[src/rtl/apb_master.sv]
// apb_master: converts a single-outstanding request/response interface into
// APB setup/access transfers, with wait states, PSLVERR and a bounded-wait
// timeout.
//
// Ports:
//   CLK, nRST            clock (rising edge), synchronous active-low reset
//   req, req_write,      request valid, direction (1=write), address and
//   req_addr, req_wdata  write data; accepted when req & req_ready
//   req_ready            high only while idle
//   rsp_valid            one-cycle completion pulse
//   rsp_rdata, rsp_err   read data (0 for writes/errors) and error status
//   PSEL, PENABLE,       APB master outputs
//   PWRITE, PADDR, PWDATA
//   PRDATA, PREADY,      APB slave responses, only looked at during ACCESS
//   PSLVERR
module apb_master #(
    parameter int ADDR_WIDTH     = 32,
    parameter int DATA_WIDTH     = 32,
    parameter int TIMEOUT_CYCLES = 16
) (
    input  logic                  CLK,
    input  logic                  nRST,
    input  logic                  req,
    input  logic                  req_write,
    input  logic [ADDR_WIDTH-1:0] req_addr,
    input  logic [DATA_WIDTH-1:0] req_wdata,
    output logic                  req_ready,
    output logic                  rsp_valid,
    output logic [DATA_WIDTH-1:0] rsp_rdata,
    output logic                  rsp_err,
    output logic                  PSEL,
    output logic                  PENABLE,
    output logic                  PWRITE,
    output logic [ADDR_WIDTH-1:0] PADDR,
    output logic [DATA_WIDTH-1:0] PWDATA,
    input  logic [DATA_WIDTH-1:0] PRDATA,
    input  logic                  PREADY,
    input  logic                  PSLVERR
);

    typedef enum logic [1:0] {IDLE, SETUP, ACCESS} state_t;

    // A zero timeout still needs a 1-bit counter so the width stays legal.
    localparam int CNT_W   = (TIMEOUT_CYCLES > 0) ? $clog2(TIMEOUT_CYCLES + 1) : 1;
    localparam int CNT_SAT = (TIMEOUT_CYCLES > 0) ? TIMEOUT_CYCLES : 1;
    localparam logic [CNT_W-1:0] CNT_MAX = CNT_W'(CNT_SAT);

    state_t           state;
    logic [CNT_W-1:0] wait_cnt;
    logic             timeout_hit;

    assign req_ready = (state == IDLE);

    // The counter holds the number of PREADY=0 cycles already seen; this
    // cycle's stall is the one that reaches the limit.
    assign timeout_hit = (TIMEOUT_CYCLES != 0) && (wait_cnt == CNT_MAX - CNT_W'(1));

    always_ff @(posedge CLK) begin
        if (!nRST) begin
            state     <= IDLE;
            PSEL      <= 1'b0;
            PENABLE   <= 1'b0;
            PWRITE    <= 1'b0;
            PADDR     <= '0;
            PWDATA    <= '0;
            rsp_valid <= 1'b0;
            rsp_err   <= 1'b0;
            rsp_rdata <= '0;
            wait_cnt  <= '0;
        end else begin
            rsp_valid <= 1'b0;
            case (state)
                IDLE: begin
                    if (req) begin
                        PADDR   <= req_addr;
                        PWDATA  <= req_wdata;
                        PWRITE  <= req_write;
                        PSEL    <= 1'b1;
                        PENABLE <= 1'b0;
                        state   <= SETUP;
                    end
                end
                SETUP: begin
                    PENABLE  <= 1'b1;
                    wait_cnt <= '0;
                    state    <= ACCESS;
                end
                ACCESS: begin
                    if (PREADY) begin
                        PSEL      <= 1'b0;
                        PENABLE   <= 1'b0;
                        rsp_valid <= 1'b1;
                        rsp_err   <= PSLVERR;
                        rsp_rdata <= (!PWRITE && !PSLVERR) ? PRDATA : '0;
                        state     <= IDLE;
                    end else begin
                        if (wait_cnt != CNT_MAX)
                            wait_cnt <= wait_cnt + CNT_W'(1);
                        if (timeout_hit) begin
                            PSEL      <= 1'b0;
                            PENABLE   <= 1'b0;
                            rsp_valid <= 1'b1;
                            rsp_err   <= 1'b1;
                            rsp_rdata <= '0;
                            state     <= IDLE;
                        end
                    end
                end
                default: state <= IDLE;
            endcase
        end
    end

endmodule
[config.mk]
export PLATFORM = asap7
export DESIGN_NAME = apb_master
export DESIGN_NICKNAME = d
export VERILOG_FILES = /design/src/rtl/apb_master.sv
export SDC_FILE = /design/constraint.sdc
export NUM_CORES = 1
export LEC_CHECK = 0
export ABC_AREA = 1
export BUFFER_PORTS_ARGS = -buffer_cell BUFx2_ASAP7_75t_R
export CAP_MARGIN = 20
export CORE_MARGIN = 0.5
export CORE_UTILIZATION = 46
export CORNER = TC
export DETAILED_ROUTE_END_ITERATION = 7
export PLACE_DENSITY_LB_ADDON = 0.05
export SETUP_SLACK_MARGIN = 30.0
export SLEW_MARGIN = 40
export SYNTH_ARGS = -nofsm -noshare
export SYNTH_HDL_FRONTEND = slang
export SYNTH_SLANG_ARGS = --single-unit
[constraint.sdc]
# times in ps, capacitances in fF
create_clock -name CLK -period 340 [get_ports CLK]
set_input_delay 85 -clock CLK [delete_from_list [all_inputs] [get_ports CLK]]
set_output_delay 85 -clock CLK [all_outputs]
set_load 3 [all_outputs]
---- After elaboration in Yosys (flattened, before gate mapping) ----
Index checks and enable logic that the tools add are counted.
W data, S select, Z words.
word-level totals
  bits in registers ....................... 108
  input port bits ......................... 102
  output and inout port bits .............. 102
  logic and storage cells ................. 54
operators by class
  $add $sub $neg .......................... 1
  equality and inequality tests ........... 8
  muxes and demuxes ....................... 20
  reduce and logical (&&, ||, !) cells .... 15
operators by type and width
  cell                   count
  $mux W32               3
  $mux W5                2
  $pmux W5 S2            1
  $reduce_and A3 Y1      3
  $mux W1                8
  $reduce_and A2 Y1      4
  $mux W2                3
  $ne A2 B2 Y1 const B   3
  $pmux W2 S3            1
  $reduce_bool A2 Y1     3
  $add A5 B1 Y5 const B  1
  $eq A5 B4 Y1 const B   1
  $ne A5 B5 Y1 const B   1
  $ne A3 B3 Y1 const B   1
  $pmux W1 S3            1
  $reduce_bool A3 Y1     1
  $eq A2 B1 Y1 const B   1
  $eq A2 B2 Y1 const B   1
  $logic_not A1 Y1       2
  $logic_not A2 Y1       1
  $pmux W1 S2            1
  $logic_and A1 B1 Y1    1

---- Longest topological paths before layout ----
Gate-level depths: netlist of the first run.
  depth in word-level cells ............... 4
  mapped depth ............................ 7
  depth with buffers taken out ............ 6

---- Worst setup path after synthesis of the first run ----
Ideal clock, no wire load.
  path kind ............................... in2reg
  from .................................... input nRST
  to ...................................... register rsp_rdata[18]
  setup time .............................. 21.5 ps
  arrival ................................. 218.9 ps
  required time ........................... 318.5 ps
  setup slack ............................. 99.6 ps
  cell stages on the path ................. 5
  buffers on the path ..................... 3
  cell sequence ........................... BUFx2 -> INVx2 -> BUFx2 -> BUFx2 -> AOI21x1
RTL lines
  item                  RTL line  text
  from (decl)           22        input logic nRST,
  to (signal assigned)  94        rsp_rdata <= (!PWRITE && !PSLVERR) ? PRDATA : '0;
  to (decl)             29        output logic [DATA_WIDTH-1:0] rsp_rdata,
No word-level cell between the ends.

---- Final worst setup path of the first run ----
  from .................................... register state[1]
  to ...................................... output req_ready
on the way
  longest elaborated chain between the ends .. 1
ends and longest elaborated chain
  item                    RTL line  text
  from (decl)             48        state_t state;
  from (signal assigned)  60        state <= IDLE;
  from (signal assigned)  80        state <= SETUP;
  from (signal assigned)  86        state <= ACCESS;
  $logic_not A2 Y1        52        assign req_ready = (state == IDLE);
  to (decl)               27        output logic req_ready,
Every way passes these cells.

==> results.md, run 1 <==
| Item | This run | Unit |
|:---|:---|:---|
| Number of global-route vias before repair | 5,336 | - |
| Diode count | 0 | - |
| Fin Hold WS | 35.77 | ps |
| Gate count of the mapped netlist | 547 | - |
| Iter 0 DRT Violations | 93 | - |
| Worst Min Path Start | req_wdata[16] | - |
| GRT Residual Overflow | 0 | - |
| DIE AREA | 185.5 | um2 |
| Distinct cell type count of the synthesized netlist | 23 | - |
| Placer Congestion | 0.5637 | - |
| Setup clock skew after layout | 3.782 | ps |
| Post-layout nets | 833 | - |
| Final total negative setup slack | 0 | ps |
| Synthesized flop and latch total | 108 | - |
| Maximum vdd ir drop | 2711 | uV |
| Clock tree from TritonCTS | built | - |
| Sequential share of the synthesized area | 0.4299 | - |
| Largest net degree at the start of global routing | 69 | - |
| Total count of max-transition violations in the final report | 0 | - |
| Arrival time reported for the critical path endpoint | 211 | ps |
| # clock sinks | 108 | - |
| Measured slew at the worst slew-check pin | 165.5 | ps |
| RSZ-0062 raised after global routing | no | - |
| Share of final-layout standard cells stronger than drive strength 1 | 0.5516 | - |
| Worst reg2reg endpoint | rsp_rdata[21] | - |
| FF-to-FF path depth | 6 | - |
| Final design instance area without fill | 90.34 | um2 |
| Number of nets in the synthesized netlist | 649 | - |
| Synth-to-Final Area Change | 23.30 | % |
| Crit path launch | state[1] | - |
| Tmin final | 295.5 | ps |
| Clock network latency to the later pin of the worst-skew pair | 65 | ps |
| Post-synth design cell area | 73.26 | um2 |
| Category of the worst setup path capture point | output port | - |
| Commonest non-fill, non-tap cells in the layout | BUFx2, OA21x2, DFFHQNx1, INVx1, AOI21x1 | - |
| CTS H-Tree Depth | 3 | - |
| Most common cell after layout, fill and taps aside | BUFx2 | - |
| Count of yosys warnings during synthesis | 1 | - |
| Pwr per Cell Area | 8954 | mW/mm2 |
| Standby leakage power | 84.63 | nW |
| Core area | 155.6 | um2 |
| Max clock buf depth | 2 | - |
| Initial core utilization | 0.4709 | - |
| Routed via count | 5,257 | - |
| Gates resized, CTS repair | 0 | - |
| Placed cell area | 88.47 | um2 |
| Mean area per synthesized cell | 0.1339 | um2 |
| Placement Setup Slack | 56.69 | ps |
| Worst setup slack for register-to-register paths | 64 | ps |
| Routed wire per std cell | 1.729 | um |
| Final Power | 0.8089 | mW |
| Routed length on M3 | 637 | um |
| Final worst-path cycle share | 0.8691 | - |
| Total count of hold-check failures in the final report | 0 | - |
| Worst r2r src | wait_cnt[2] | - |
| Number of buffers inserted for hold repair after clock tree synthesis | 0 | - |
| First drt pass iteration count | 2 | - |
| Reg clk slew, reported paths | 31 | ps |
| Maximum capacitance violations | 0 | - |
| Total routing resource utilization after global routing | 0.09600 | - |
| Floorplan die height | 13.62 | um |
| # rows | 46 | - |
| M4 layer wire length in the routed design | 161 | um |
| Last element of the critical path | req_ready | - |
| Critical path start-end classification | reg2out | - |
| Type of the most critical hold path | in2reg | - |
| Setup WS post-layout | 44.50 | ps |
| Required time reported for the critical path endpoint | 255 | ps |
| Buffer type at the clock tree root | BUFx4 | - |
| Worst-path fanout max | 6 | - |
| Number of routed nets with antenna violations | 0 | - |
| Number of remaining DRC errors | 0 | - |
| Result of the run | finished, final reports clean | - |
| First-pass GRT wire length | 2283 | um |
| Width of the die | 13.62 | um |
| Number of placed I/O pins | 204 | - |
| WL M2 | 537 | um |
| Routed wire length | 1432 | um |
| Fmax | 3384 | MHz |
| Detailed Place HPWL | 1039 | um |
| Post-DR vias/cell | 6.349 | - |
| CTS buffer count | 9 | - |
| Post-CTS setup buffer count | 0 | - |
| Worst rel slew slack | 0.4830 | - |
| Type of origin of the critical path | flip-flop | - |
| Number of endpoints failing setup at the final stage | 0 | - |
| Quantity of I/O buffers inserted on ports | 203 | - |
==> state kept, by name (all words and copies together), names as in the netlist <==
name	flops
rsp_err	1
rsp_rdata	32
wait_cnt	5
PENABLE	1
PWRITE	1
PSEL	1
PWDATA	32
PADDR	32
rsp_valid	1
state	2
==> how the worst min path moves through the flow <==
stage | to | cells after the start
floorplan | rsp_err | 1
global placement | rsp_err | 1
detailed placement | rsp_err | 1
CTS | PWDATA[16] | 2
global route | PWDATA[0] | 2
finish | PWDATA[16] | 2
==> worst max-delay path, cell delays in order, from the launching register on <==
cell	delay, ps
DFFHQNx1	82
AND2x2	38
BUFx2	25
==> cells in the mapped netlist, drive strengths merged <==
cell	instances	area (um2)
OA21	130	13.27
INV	117	6.051
DFFHQN	108	31.49
AOI21	43	5.016
BUF	43	3.849
NAND3	38	6.094
OAI21	38	4.432
NOR2	8	0.8165
NAND2	6	0.5249
AO21	5	0.4374
AND2	4	0.4082
AND3	4	0.4666
NOR3	2	0.3208
OR2	1	0.08748
==> area by class of cell <==
class | instances | area (um2)
Clock buffer | 16 | 1.866
Fill cell | 843 | 65.26
Inverter | 117 | 6.065
Multi-Input combinational cell | 279 | 31.87
Sequential cell | 108 | 31.51
Tap cell | 92 | 2.683
Timing Repair Buffer | 216 | 16.34
==> power breakdown <==
part           switching [mW]  internal [mW]  total [mW]
sequential            0.00834          0.403       0.412
clock                   0.117         0.0987       0.216
combinational          0.0975         0.0838       0.181
total                   0.223          0.586       0.809
==> metrics by stage <==
stage	util	std cells
2_1_floorplan	-	547
3_3_place_gp	0.5686	812
3_5_place_dp	0.5686	812
4_1_cts	0.5806	828
5_1_grt	0.5806	828
6_report	0.5806	828
==> logic make-up (layout without fill, tap and decap cells) <==
family	Yosys count	count (layout)	synth area share
AOI/OAI and AO/OA	216	216	0.3160
and+or+nand+nor	63	63	0.1190
buffers and inverters	160	349	0.1351
DFF	108	108	0.4299
==> layer usage <==
layer	global-route usage	up-vias	part of all wire
M1	-	2112	-
M4	0.04053	125	0.11
M6	0	0	0
M5	0.04770	2	0.067
M7	0	-	0
M3	0.1814	328	0.44
M2	0.2035	2690	0.38
No activity file was read; power rests on OpenSTA's default activity.
==> run 2: changes to the inputs <==
ABC_AREA = unset   (was 1)
CORE_UTILIZATION = 35   (was 46)
==> results.md, run 2 <==
| Item | This run | Unit | vs previous |
|:---|:---|:---|:---|
| Setup clock skew after layout | 4.731 | ps | +0.9495 ps |
| Clk network pwr share | 0.294 | - | +0.027 |
| Most used flip-flop cell after synthesis | DFFHQNx1 | - |  |
| Gate count of the mapped netlist | 442 | - | -19% |
| Standby leakage power | 70.07 | nW | -17% |
| Final Util | 0.4664 | - | -0.1142 |
| Synth cell count leaders | DFFHQNx1, INVx1, NAND2x1, OA211x2, AO22x2 | - |  |
| Count of buffer and inverter cells on the critical path | 1 | - | unchanged |
| Width of the die | 14.13 | um | +3.7% |
| Worst rel slew slack | 0.6352 | - | +0.1523 |
| CTS H-Tree Depth | 3 | - | unchanged |
| Post-layout nets | 734 | - | -12% |
| First-pass GRT wire length | 1910 | um | -16% |
| Final worst-path cycle share | 0.8627 | - | -0.006438 |
| # clock sinks | 108 | - | unchanged |
| Quantity of I/O buffers inserted on ports | 203 | - | unchanged |
| Top cells by area in the synthesized netlist | DFFHQNx1, OA211x2, NAND2x1, INVx1, AO22x2 | - |  |
| Post-DR vias/cell | 5.896 | - | -7.1% |
| Total count of hold-check failures in the final report | 0 | - | unchanged |
| Detailed Place HPWL | 854.8 | um | -18% |
| Buffer type at the clock tree root | BUFx4 | - |  |
| Diode count | 0 | - | unchanged |
| Commonest non-fill, non-tap cells in the layout | BUFx2, DFFHQNx1, INVx1, NAND2x1, OA211x2 | - |  |
| Registers with the highest flip-flop counts | PADDR: 32 flops, PWDATA: 32 flops, rsp_rdata: 32 flops | - |  |
| Worst setup slack for register-to-register paths | 53 | ps | -11 ps |
| Synth-to-Final Area Change | 30.90 | % |  |
| Sequential share of the synthesized area | 0.5219 | - | +0.09201 |
| Number of buffers inserted for hold repair after clock tree synthesis | 0 | - | unchanged |
| Max clock buf depth | 2 | - | unchanged |
| Worst-path fanout max | 8 | - | +2 |
| Routed via count | 4,322 | - | -18% |
| Ordered cell list for the critical path | AND2x2 > BUFx2 | - |  |
| Maximum vdd ir drop | 2510 | uV | -7.4% |
| RSZ-0062 raised after global routing | no | - |  |
| Routed wire per std cell | 1.647 | um | -4.8% |
| Iter 0 DRT Violations | 151 | - | +62% |
| FF-to-FF path depth | 5 | - | -1 |
| Arrival time reported for the critical path endpoint | 208 | ps | -2 ps |
| Final total negative setup slack | 0 | ps | unchanged |
| Distinct cell type count of the synthesized netlist | 27 | - | +17% |
| Core area | 169.4 | um2 | +8.8% |
| Required time reported for the critical path endpoint | 255 | ps | about the same |
| Gates resized, CTS repair | 0 | - | unchanged |
| Post-CTS setup buffer count | 0 | - | unchanged |
| Internal power | 0.5936 | mW | +1.3% |
| Reg clk slew, reported paths | 32 | ps | about the same |
| Routed wire length | 1207 | um | -16% |
| # rows | 48 | - | +4.3% |
| Relative contribution of sequential cells to total power | 0.521 | - | +0.012 |
| Floorplan die height | 14.13 | um | +3.7% |
| Fmax | 3409 | MHz | +0.75% |
| Slowest cell on the critical path | DFFHQNx1 | - |  |
| Worst Min Path Start | PRDATA[22] | - |  |
| Fin Hold WS | 33.79 | ps | -1.981 ps |
| DIE AREA | 199.7 | um2 | +7.6% |
| Number of cells in the finished layout apart from fillers | 733 | - | -11% |
| Crit path largest cell delay | 82 | ps | about the same |
| Total count of max-transition violations in the final report | 0 | - | unchanged |
| Worst r2r src | state[1] | - |  |
| Number of routed nets with antenna violations | 0 | - | unchanged |
| Combinational share of power | 0.185 | - | -0.039 |
| Fraction of registers with async set or reset after synthesis | 0 | - | unchanged |
| Hold Path Sink | rsp_rdata[22] | - |  |
| First drt pass iteration count | 4 | - | +2 |
| Most common cell after layout, fill and taps aside | BUFx2 | - |  |
| Placer Congestion | 0.5401 | - | -4.2% |
| Type of the most critical hold path | in2reg | - |  |
| Number of placed I/O pins | 204 | - | unchanged |
| Clock network latency to the later pin of the worst-skew pair | 66 | ps | about the same |
| GRT Residual Overflow | 0 | - | unchanged |
| Total routing resource utilization after global routing | 0.07501 | - | -0.02099 |
| CTS buffer count | 9 | - | unchanged |
| Largest net degree at the start of global routing | 133 | - | +93% |
| Number of nets in the synthesized netlist | 544 | - | -16% |
| Synthesized flop and latch total | 108 | - | unchanged |
| Category of the worst setup path capture point | output port | - |  |
| Number of endpoints failing setup at the final stage | 0 | - | unchanged |
| Cell class contributing the biggest share of worst-path delay | flip-flops | - |  |
| Clock tree from TritonCTS | built | - |  |
| Maximum capacitance violations | 0 | - | unchanged |
| Most used standard cell by instance count after synthesis | DFFHQNx1 | - |  |
| Switching fraction of total power | 0.2613 | - | -0.01422 |
| Number of global-route vias before repair | 4,302 | - | -19% |
| Number of remaining DRC errors | 0 | - | unchanged |
| Post-Place Cells | 716 | - | -12% |
| Share of the synthesized area in the top cell type | 0.5219 | - | +0.09201 |
| Post-synth design cell area | 60.35 | um2 | -18% |
| Count of yosys warnings during synthesis | 1 | - | unchanged |
| Synth area leader | DFFHQNx1 | - |  |
| Initial core utilization | 0.3563 | - | -0.1145 |
| Pwr per Cell Area | 10,170 | mW/mm2 | +14% |
| Net switching power | 0.2100 | mW | -5.8% |
| Hold path cells | 2 | - | unchanged |
| Worst reg2reg endpoint | PWDATA[0] | - |  |
| Measured slew at the worst slew-check pin | 116.7 | ps | -48.73 ps |
| Share of final-layout standard cells stronger than drive strength 1 | 0.5259 | - | -0.02573 |
| Result of the run | finished, final reports clean | - |  |
| Number of inserted filler cells in the final layout | 908 | - | +7.7% |
| Critical path start-end classification | reg2out | - |  |
| Mean area per synthesized cell | 0.1365 | um2 | +1.9% |
| Type of origin of the critical path | flip-flop | - |  |
| Tmin final | 293.3 | ps | -2.189 ps |
-- run 2: cell count changes after synthesis, moves of 5 or more --
cell / previous run / this run
OA211x2: 0 / 66
NAND3x1: 38 / 1
INVx1: 83 / 104
AOI21x1: 43 / 1
BUFx6f: 6 / 1
OAI21x1: 38 / 1
NAND2x1: 6 / 67
INVx3: 30 / 0
AO22x2: 0 / 30
OA21x2: 130 / 6
-- run 2: how the worst max path moves through the flow --
stage / startpoint / end / slack, ps / cells after the start
2_1_floorplan: PREADY / rsp_rdata[0] / 107 / 5
3_3_place_gp: PREADY / rsp_rdata[19] / 63 / 6
3_5_place_dp: PREADY / rsp_rdata[22] / 61 / 6
4_1_cts: state[1] / req_ready / 42 / 2
5_1_grt: state[1] / req_ready / 36 / 2
6_report: state[1] / req_ready / 47 / 2
-- run 2: cell families (layout without fill, tap and decap cells) --
kind of cell | after synthesis | after routing | synth area share
xor+xnor | 1 | 1 | 0.002658
compound gates | 110 | 110 | 0.2276
simple gates | 89 | 89 | 0.1341
flops | 108 | 108 | 0.5219
buf+inv | 134 | 329 | 0.1138
-- run 2: area by class of cell --
class | count | area [um2] | share of cell area
Sequential cell | 108 | 31.49 | 0.3987
Multi-Input combinational cell | 200 | 21.99 | 0.2783
Timing Repair Buffer | 207 | 15.91 | 0.2014
Inverter | 106 | 4.666 | 0.05906
Tap cell | 96 | 2.799 | 0.03544
Clock buffer | 15 | 2.070 | 0.02621
Clock inverter | 1 | 0.07290 | 0.0009229
-- run 2: per-layer routing --
metal	track usage	vias to the layer above	wire [um]	share of wire
M7	0	-	0	0
M2	0.1630	2120	466	0.39
M1	-	1803	-	-
M6	0	0	0	0
M3	0.1333	271	507	0.42
M4	0.02916	126	124	0.10
M5	0.04703	2	108	0.089
-- run 2: per-stage QoR --
step	worst slack (ps)	total power, mW	area (um2)
6_report	46.69	0.8037	78.99
4_1_cts	42.30	0.8097	78.56
5_1_grt	36.47	0.8309	78.99
2_1_floorplan	106.9	0.5311	60.35
3_3_place_gp	62.60	0.5813	76.41
3_5_place_dp	60.80	0.5813	76.41
-- run 2: power groups by stage --
stage               clock, mW  sequential, mW  combinational (mW)
floorplan                   0           0.433              0.0980
global placement            0           0.435               0.146
detailed placement          0           0.435               0.146
CTS                     0.244           0.419               0.147
global route            0.254           0.420               0.156
finish                  0.236           0.419               0.148
==> run 3: changes to the inputs <==
CORE_ASPECT_RATIO = 0.9   (was unset)
==> results.md, run 3 (synthesized netlist as in run 2, its figures left out) <==
| Item | This run | Unit | vs previous |
|:---|:---|:---|:---|
| Maximum vdd ir drop | 3419 | uV | +36% |
| WL M2 | 518 | um | +11% |
| DIE AREA | 199.7 | um2 | about the same |
| Clk network pwr share | 0.295 | - | about the same |
| CTS buffer count | 9 | - | unchanged |
| Category of the worst setup path capture point | output port | - |  |
| Maximum capacitance violations | 0 | - | unchanged |
| Number of buffers inserted for hold repair after clock tree synthesis | 0 | - | unchanged |
| Registers with the highest flip-flop counts | PADDR: 32 flops, PWDATA: 32 flops, rsp_rdata: 32 flops | - |  |
| Cell class contributing the biggest share of worst-path delay | flip-flops | - |  |
| # rows | 45 | - | -6.3% |
| Gates resized, CTS repair | 0 | - | unchanged |
| Iter 0 DRT Violations | 89 | - | -41% |
| CTS H-Tree Depth | 3 | - | unchanged |
| Post-DR vias/cell | 6.018 | - | +2.1% |
| Post-Place Cells | 711 | - | -0.70% |
| First-pass GRT wire length | 1940 | um | +1.6% |
| M4 layer wire length in the routed design | 123 | um | -0.81% |
| Tmin final | 294.8 | ps | +1.514 ps |
| Critical path start-end classification | reg2out | - |  |
| Total routing resource utilization after global routing | 0.07568 | - | +0.0006666 |
| Number of cells in the finished layout apart from fillers | 727 | - | -0.82% |
| Placement Setup Slack | 60.07 | ps | -0.7308 ps |
| Share of final-layout standard cells stronger than drive strength 1 | 0.5259 | - | unchanged |
| Relative contribution of sequential cells to total power | 0.523 | - | +0.002 |
| # clock sinks | 108 | - | unchanged |
| Required time reported for the critical path endpoint | 255 | ps | about the same |
| Type of origin of the critical path | flip-flop | - |  |
| Fin Hold WS | 34.07 | ps | +0.2883 ps |
| Final Power | 0.8009 | mW | -0.35% |
| Internal power | 0.5859 | mW | -1.3% |
| Net switching power | 0.2150 | mW | +2.3% |
| Commonest non-fill, non-tap cells in the layout | BUFx2, DFFHQNx1, INVx1, NAND2x1, OA211x2 | - |  |
| Combinational share of power | 0.182 | - | -0.003 |
| Number of placed I/O pins | 204 | - | unchanged |
| Measured slew at the worst slew-check pin | 127.7 | ps | +10.98 ps |
| Ordered cell list for the critical path | AND2x2 > BUFx2 | - |  |
| Setup WS post-layout | 45.18 | ps | -1.514 ps |
| Setup clock skew after layout | 4.387 | ps | -0.3438 ps |
| Quantity of I/O buffers inserted on ports | 203 | - | unchanged |
| Routed length on M3 | 471 | um | -7.1% |
| Width of the die | 14.84 | um | +5.0% |
| Number of global-route vias before repair | 4,275 | - | -0.63% |
| Number of remaining DRC errors | 0 | - | unchanged |
| Largest net degree at the start of global routing | 89 | - | -33% |
| Clock network latency to the later pin of the worst-skew pair | 67 | ps | about the same |
| Detailed Place HPWL | 881 | um | +3.1% |
| Type of the most critical hold path | in2reg | - |  |
| Worst rel slew slack | 0.6009 | - | -0.03432 |
| Reg clk slew, reported paths | 31 | ps | about the same |
| Final total negative setup slack | 0 | ps | unchanged |
| Number of routed nets with antenna violations | 0 | - | unchanged |
| Routed wire per std cell | 1.688 | um | +2.5% |
| Final worst-path cycle share | 0.8671 | - | +0.004454 |
| Post-layout nets | 734 | - | unchanged |
| Total count of max-transition violations in the final report | 0 | - | unchanged |
| Routed via count | 4,375 | - | +1.2% |
| Clock tree from TritonCTS | built | - |  |
| Count of buffer and inverter cells on the critical path | 1 | - | unchanged |
| Synth-to-Final Area Change | 29.74 | % |  |
| Buffer type at the clock tree root | BUFx4 | - |  |
| First drt pass iteration count | 4 | - | unchanged |
| Max clock buf depth | 2 | - | unchanged |
| Most common cell after layout, fill and taps aside | BUFx2 | - |  |
| Pwr per Cell Area | 10,230 | mW/mm2 | +0.54% |
| Arrival time reported for the critical path endpoint | 210 | ps | +2 ps |
| Worst-path fanout max | 8 | - | unchanged |
| Total count of hold-check failures in the final report | 0 | - | unchanged |
| Routed wire length | 1227 | um | +1.7% |
| Fmax | 3392 | MHz | -0.51% |
| Initial core utilization | 0.3607 | - | +0.004379 |
| Placer Congestion | 0.5471 | - | +1.3% |
| Switching fraction of total power | 0.2684 | - | +0.007074 |
| Post-CTS setup buffer count | 0 | - | unchanged |
| Slowest cell on the critical path | DFFHQNx1 | - |  |
| Result of the run | finished, final reports clean | - |  |
| RSZ-0062 raised after global routing | no | - |  |
| Diode count | 0 | - | unchanged |
| Crit path largest cell delay | 83 | ps | about the same |
| Number of endpoints failing setup at the final stage | 0 | - | unchanged |
| Floorplan die height | 13.46 | um | -4.8% |
| GRT Residual Overflow | 0 | - | unchanged |
| Core area | 167.3 | um2 | -1.2% |
| Standby leakage power | 69.09 | nW | -1.4% |
[run 3: final timing paths]
check                                 start       endpoint  slack (ps)  cells past startpoint
worst max-delay path               state[1]      req_ready          45                      2
worst min-delay path             PRDATA[19]  rsp_rdata[19]          34                      2
worst max register to register  wait_cnt[1]  rsp_rdata[17]          62                      5
worst min register to register         PSEL           PSEL          59                      1
[run 3: final cells by class]
| class | count | area [um2] |
|---|---|---|
| Fill cell | 884 | 89.01 |
| Sequential cell | 108 | 31.49 |
| Multi-Input combinational cell | 200 | 21.99 |
| Timing Repair Buffer | 207 | 15.38 |
| Inverter | 106 | 4.666 |
| Tap cell | 90 | 2.624 |
| Clock buffer | 13 | 1.881 |
| Clock inverter | 3 | 0.2624 |
[run 3: worst register-to-register path: cells and delay by family (launching register included)]
| family | cells | stage delay, ps |
|---|---|---|
| and+or+nand+nor | 3 | 108 |
| AOI/OAI and AO/OA | 2 | 95 |
| DFF | 1 | 75 |
[run 3: power groups by stage]
stage | registers [mW] | clock network, mW | logic, mW
CTS | 0.419 | 0.243 | 0.146
global route | 0.420 | 0.255 | 0.153
global placement | 0.435 | 0 | 0.145
floorplan | 0.433 | 0 | 0.0980
detailed placement | 0.435 | 0 | 0.146
finish | 0.419 | 0.237 | 0.146
[run 3: through the flow]
stage / utilization / cell area [um2]
after CTS: 0.4680 / 78.29
after floorplan: - / 60.35
after global placement: 0.4552 / 76.15
after global routing: 0.4680 / 78.29
after detailed placement: 0.4552 / 76.15
final: 0.4680 / 78.29
[run 3: metal layers]
metal,GRT usage,up-vias,part of all wire
M6,0,0,0
M5,0.04292,0,0.093
M4,0.03998,136,0.10
M2,0.1762,2148,0.42
M3,0.1187,288,0.38
M7,0,-,0
M1,-,1803,-
